## src/rtl/bus_transfer_sequencer_pkg.sv

```systemverilog
// rtl/bus_transfer_sequencer_pkg.sv - shared bus code map, legality masks and sequencer states
package bus_transfer_sequencer_pkg;

  // 5-bit bus codes; R0..R15 occupy codes 0..15
  localparam logic [4:0] CODE_R0      = 5'd0;
  localparam logic [4:0] CODE_R15     = 5'd15;
  localparam logic [4:0] CODE_HI      = 5'd16;
  localparam logic [4:0] CODE_LO      = 5'd17;
  localparam logic [4:0] CODE_ZHI     = 5'd18;
  localparam logic [4:0] CODE_ZLO     = 5'd19;
  localparam logic [4:0] CODE_PC      = 5'd20;
  localparam logic [4:0] CODE_MDR     = 5'd21;
  localparam logic [4:0] CODE_INPORT  = 5'd22;
  localparam logic [4:0] CODE_C       = 5'd23;
  localparam logic [4:0] CODE_Y       = 5'd24;
  localparam logic [4:0] CODE_MAR     = 5'd25;
  localparam logic [4:0] CODE_IR      = 5'd26;
  localparam logic [4:0] CODE_OUTPORT = 5'd27;

  // Sources: codes 0..24 may drive the bus
  localparam logic [31:0] LEGAL_SRC_MASK = 32'h01FF_FFFF;
  // Destinations: 0..17, PC, MDR, Y, MAR, IR, OutPort may be loaded
  localparam logic [31:0] LEGAL_DST_MASK = 32'h0F33_FFFF;

  typedef enum logic [2:0] {
    IDLE  = 3'd0,
    DRIVE = 3'd1,
    LOAD  = 3'd2,
    DONE  = 3'd3,
    ERR   = 3'd4
  } seqState_t;

  function automatic logic isLegalSrc(input logic [4:0] code);
    return LEGAL_SRC_MASK[code];
  endfunction

  function automatic logic isLegalDst(input logic [4:0] code);
    return LEGAL_DST_MASK[code];
  endfunction

endpackage

```

## src/rtl/bus_transfer_sequencer_decoder.sv

```systemverilog
// rtl/bus_transfer_sequencer_decoder.sv - 5-to-32 one-hot decoder with enable
module decoder_5_to_32 (
  input  logic [4:0]  code,
  input  logic        enable,
  output logic [31:0] oneHot
);

  // Exactly one bit set when enabled, all zero otherwise
  always_comb begin
    oneHot = '0;
    if (enable) oneHot[code] = 1'b1;
  end

endmodule

```

## src/rtl/bus_transfer_sequencer.sv

```systemverilog
// rtl/bus_transfer_sequencer.sv - sequences one bus register transfer per request
module bus_transfer_sequencer
  import bus_transfer_sequencer_pkg::*;
#(
  parameter int SETTLE_CYCLES = 1
) (
  input  logic        clk,
  input  logic        clear,
  input  logic        req_valid,
  input  logic [4:0]  req_src,
  input  logic [4:0]  req_dst,
  output logic        req_ready,
  output logic [31:0] src_out_en,
  output logic [31:0] dst_in_en,
  output logic        busy,
  output logic        xfer_done,
  output logic        xfer_err,
  output logic [7:0]  xfer_count
);

  seqState_t   state;
  seqState_t   nextState;
  logic [4:0]  srcCode;
  logic [4:0]  dstCode;
  logic [3:0]  settleCnt;
  logic        accept;
  logic        reqLegal;
  logic        srcActive;
  logic        dstActive;

  assign accept   = (state == IDLE) && req_valid;
  assign reqLegal = isLegalSrc(req_src) && isLegalDst(req_dst);

  // Enables decode only from registered state and captured codes, so reset
  // clearing the state register drops them asynchronously
  assign srcActive = (state == DRIVE) || (state == LOAD);
  assign dstActive = (state == LOAD);

  decoder_5_to_32 srcDecoder (
    .code   (srcCode),
    .enable (srcActive),
    .oneHot (src_out_en)
  );

  decoder_5_to_32 dstDecoder (
    .code   (dstCode),
    .enable (dstActive),
    .oneHot (dst_in_en)
  );

  assign req_ready = (state == IDLE);
  assign busy      = (state != IDLE);
  assign xfer_done = (state == DONE);
  assign xfer_err  = (state == ERR);

  // State register
  always_ff @(posedge clk or negedge clear) begin
    if (!clear) state <= IDLE;
    else        state <= nextState;
  end

  // Next-state: legality is judged on the live request only at acceptance
  always_comb begin
    nextState = state;
    case (state)
      IDLE:    if (req_valid) nextState = reqLegal ? DRIVE : ERR;
      DRIVE:   if (settleCnt <= 4'd1) nextState = LOAD;
      LOAD:    nextState = DONE;
      DONE:    nextState = IDLE;
      ERR:     nextState = IDLE;
      default: nextState = IDLE;
    endcase
  end

  // Capture codes at acceptance and run the settle countdown while driving
  always_ff @(posedge clk or negedge clear) begin
    if (!clear) begin
      srcCode   <= '0;
      dstCode   <= '0;
      settleCnt <= '0;
    end else if (accept) begin
      srcCode   <= req_src;
      dstCode   <= req_dst;
      settleCnt <= reqLegal ? 4'(SETTLE_CYCLES) : 4'd0;
    end else if (state == DRIVE && settleCnt != 4'd0) begin
      settleCnt <= settleCnt - 4'd1;
    end
  end

  // Completed-transfer counter, saturating at 255
  always_ff @(posedge clk or negedge clear) begin
    if (!clear)                                 xfer_count <= '0;
    else if (state == DONE && xfer_count != 8'hFF) xfer_count <= xfer_count + 8'd1;
  end

endmodule

```

## config.mk

```make
export PLATFORM = ihp-sg13g2
export DESIGN_NAME = bus_transfer_sequencer
export DESIGN_NICKNAME = d
export VERILOG_FILES = /design/src/rtl/bus_transfer_sequencer_pkg.sv /design/src/rtl/bus_transfer_sequencer_decoder.sv /design/src/rtl/bus_transfer_sequencer.sv
export SDC_FILE = /design/constraint.sdc
export NUM_CORES = 1
export LEC_CHECK = 0
export ABC_CLOCK_PERIOD_IN_PS = 2200
export BUFFER_PORTS_ARGS = -buffer_cell sg13g2_buf_2
export CORE_AREA = 35 35 127 130
export DETAILED_ROUTE_END_ITERATION = 8
export DIE_AREA = 0 0 162 165
export GPL_TIMING_DRIVEN = 0
export PLACE_DENSITY_LB_ADDON = 0.25
export REMOVE_ABC_BUFFERS = 1
export SLEW_MARGIN = 10
export SYNTH_ARGS = -nofsm -noshare
export SYNTH_HDL_FRONTEND = slang
export SYNTH_SLANG_ARGS = --single-unit
```

## constraint.sdc

```tcl
create_clock -name clk -period 2.2 [get_ports clk]
set_clock_uncertainty 0.15 [all_clocks]
set_input_delay 0.55 -clock clk [delete_from_list [all_inputs] [get_ports clk]]
set_output_delay 0.55 -clock clk [all_outputs]
set_load 0.02 [all_outputs]
```

==> run summary <==
The flow ran to the end, and the final reports show no timing, DRC or antenna violations. For the pin with the worst max-slew slack, the measured transition is 326.7 ps. The leading cell type in the layout, fill and taps excluded was sg13g2_buf_2.

The logs give 39.7% for the combinational share of power and 8486 um for the wire length reported by the detailed router. Clock tree synthesis found a total of 25 sinks. The count of final setup violators is 0, and the number of endpoints with negative hold slack in the final report is 0.

The count of cells in the finished layout, fillers not included, comes to 300. Family of cells with the greatest summed delay on the critical path: simple AND/OR/NAND/NOR gates. After synthesis, the share of cell area in mux cells is 8.902%. Hold repair after CTS inserted 0 buffers. Counting along the longest clock path gives a buffer depth of 2.

The tree is rooted in a sg13g2_buf_4. The die is 162 um wide. Number of synthesis warnings: 1.

For the worst-skew pair, the clock arrives at the later sink with an insertion delay of 190 ps. The count of pins over their slew limit was 0; the accumulated negative setup slack was 0 ps. The synthesized-area fraction occupied by and/or/nand/nor cells was 40.28%; the area occupied by multi-input gates was 0.001562 mm^2. In this run, synthesis produced a sequential element count of 25. The area growth from synthesis to layout is 30.87%. The die covers 0.02673 mm^2. After detailed routing, the average wire length per cell comes to 28.29 um. Across the VDD grid, the largest voltage drop is 3.566 mV.

Leaving out fill and tap cells, the most frequent cells in the layout are 88 x sg13g2_buf_2, 72 x sg13g2_nor2_1, 25 x sg13g2_dfrbpq_1. Summed over all nets, the switching power comes to 0.6770 mW. For the half-perimeter wire length after detailed placement, the log shows 7263 um. The depth of the CTS H-tree was 2. The final route contains 1,560 vias. The number of I/O port buffers works out to 88. The setup path with the least slack is of type reg -> out. Number of vias per cell after detailed routing: 5.200. The analysis attributes to cell leakage a power of 301.8 nW. The total CTS buffers came out at 5. At the worst endpoint, the arrival time is 1270 ps. Summing every instance area after synthesis gives 0.002874 mm^2.

The share of the yosys chip area belonging to registers is 42.61%, and the final worst-path cycle share is 89.67%. In this run the tightest slew margin relative to its limit is 86.97%. The die is 165 um tall. For the count of inserted tapcells, the log shows 0. The total power draw is 1.930 mW. The final-layout worst hold slack was 133.2 ps; the count of max-cap constraint violations was 0.

Timing would allow up to 0.5069 GHz. After detailed routing, the number of remaining DRC violations is 0. Synthesis produced 203 cells.

Counting stages on the worst path, the most repeated cell is sg13g2_nor2_1. The initial antenna violation count is 0. Global routing consumed, on the Metal3 layer, 6.213% of the routing resources. The number of max-fanout violations in the final report came out at 0. Data on the critical path is required at its endpoint by 1500 ps.

The minimum period implied by the final worst setup slack is 1973 ps, and the global-route Metal2 utilization is 10.85%. Setup slack on the critical path of the routed design comes to 227.2 ps. The tightest min-delay check is of the reg -> reg type.

Global routing used 4.131% of the available tracks. For the pin count of the biggest net entering global routing, the log shows 9. The core region is 0.008317 mm^2. The proportion of total power due to net switching came out at 35.08%.

For this run, global-route usage on Metal4 was measured as 0%. Final net count: 312. The power per unit of standard cell area works out to 513.1 mW/mm^2. The initial utilization of the core area, before any placement, comes to 34.55%.

The number of detailed-route iterations in the first pass is 4, and the setup slack after placement is 458.4 ps. The tools report the standard cell area after detailed placement as 0.003672 mm^2. The largest fanout on the critical path is 8.

The dominant combinational cell family by area after synthesis was simple AND/OR/NAND/NOR gates. For this run, the slowest stage of the critical path takes 320 ps. Synthesis instantiated 29 different standard cells from the library. The compound-gate portion of the synthesized area was 4.669%; the end-of-flow core utilization was 45.22%.

The count of nets left with antenna violations once routing finished came out at 0. The number of antenna cells inserted was 0. The via count of the first global-routing pass was 1,536.

After the first detailed-routing iteration, the DRC count stood at 53. The logs give 1.253 mW for the internal portion of total power and 89 for the I/O pin total. Among all stages on the critical path, the largest delay is contributed by sg13g2_nand3_1. The initialized floorplan defines 24 standard-cell rows. The routing layer with the top usage in global route is Metal2. Registers take 0.001225 mm^2.

STA classifies the critical path endpoint as an output port. The post-CTS setup buffer count was 0; the number of instances in the placed design was 292. A synthesized cell averages 14.16 um^2.

The critical path goes through xnor2_1, nor2_1, nand3_1, nor2_1, buf_2. The number of buffers and inverters on the critical path is 1. Design area: 0.003761 mm^2.

The run gives 523 as the layout filler cell count. Setup repair after global routing left no endpoint under its margin. For the share of total power in the clock network, the log shows 9.8%.

The tools report the startpoint class of the critical path as a flip-flop. The post-route netlist has 33.67% of its cells at a drive strength greater than 1. Routability-driven placement finished with a final weighted congestion of 0.5327. The register share of total power was 50.6%; the XOR/XNOR share of the synthesized area was 0.5051%.

TritonCTS built the clock tree. The clock-pin slew of the registers on the worst-case setup and hold paths was 50 ps. Global routing finished with a remaining overflow of 0. The first global-routing pass estimated 11,700 um of wire. Gates resized during post-CTS repair numbered 0.
[per-layer routing]
metal | wire length, um | part of all wire [%]
Metal2 | 5168 | 61
Metal3 | 3293 | 39
Metal4 | 24 | 0.28
Metal5 | 0 | 0
[power by group through the flow]
stage                     Combinational [mW]  Clock [mW]  Sequential, mW
after floorplan                        0.514           0           0.973
after global placement                 0.764           0           0.984
after detailed placement               0.778           0           0.984
after CTS                              0.779       0.194           0.977
after global routing                   0.848       0.210           0.997
final                                  0.766       0.188           0.976
[Yosys cell counts]
master            n  area (um^2)
sg13g2_nor2_1    72        522.5
sg13g2_dfrbpq_1  25         1225
sg13g2_mux2_1    13        235.9
sg13g2_nand2_1   11        79.83
sg13g2_nand2b_1  11        99.79
sg13g2_inv_1      8        43.55
sg13g2_a21oi_1    7        63.50
sg13g2_nand3_1    7        63.50
sg13g2_nor2b_1    7        63.50
sg13g2_nor3_1     5        45.36
sg13g2_buf_1      4        29.03
sg13g2_nand3b_1   4        50.80
sg13g2_o21ai_1    4        36.29
sg13g2_or2_1      3        27.22
sg13g2_or3_1      3        38.10
sg13g2_a22oi_1    2        21.70
sg13g2_and3_1     2        25.40
sg13g2_nand2_2    2        21.77
sg13g2_nand4_1    2        21.77
sg13g2_nor3_2     2        32.66
sg13g2_a21o_1     1        12.70
sg13g2_and4_1     1        14.52
sg13g2_buf_4      1        14.52
sg13g2_mux2_2     1        19.96
sg13g2_nand2b_2   1        14.52
sg13g2_nor2_2     1        10.89
sg13g2_or2_2      1        10.89
sg13g2_or4_1      1        14.52
sg13g2_xnor2_1    1        14.52
[worst paths after layout]
check	slack, ps	end	from	depth (start not counted)
worst max-delay path	230	src_out_en[31]	state[0]	5
worst min-delay path	130	settleCnt[3]	settleCnt[3]	1
worst max register to register	870	settleCnt[0]	state[1]	6
worst min register to register	130	settleCnt[3]	settleCnt[3]	1
max in group asynchronous	1070	dstCode[4]	clear	3
min in group asynchronous	520	state[1]	clear	2
[kinds of logic (layout without fill, tap and decap cells)]
| group | after synthesis | count (layout) |
|---|---|---|
| compound gates | 14 | 14 |
| flops | 25 | 25 |
| buf+inv | 13 | 110 |
| mux | 14 | 14 |
| simple gates | 136 | 136 |
| xor+xnor | 1 | 1 |
[area by class of cell]
type | instances | area share [%]
multi-input combinational | 165 | 41.53
sequential | 25 | 32.56
timing repair buffer | 94 | 22.38
clock buffer | 5 | 1.930
inverter | 8 | 1.158
clock inverter | 3 | 0.4342
[state kept, by name, summed over array words and instances (netlist names)]
name	count
state	3
srcCode	5
dstCode	5
xfer_count	8
settleCnt	4
No activity file was read; power rests on OpenSTA's default activity.
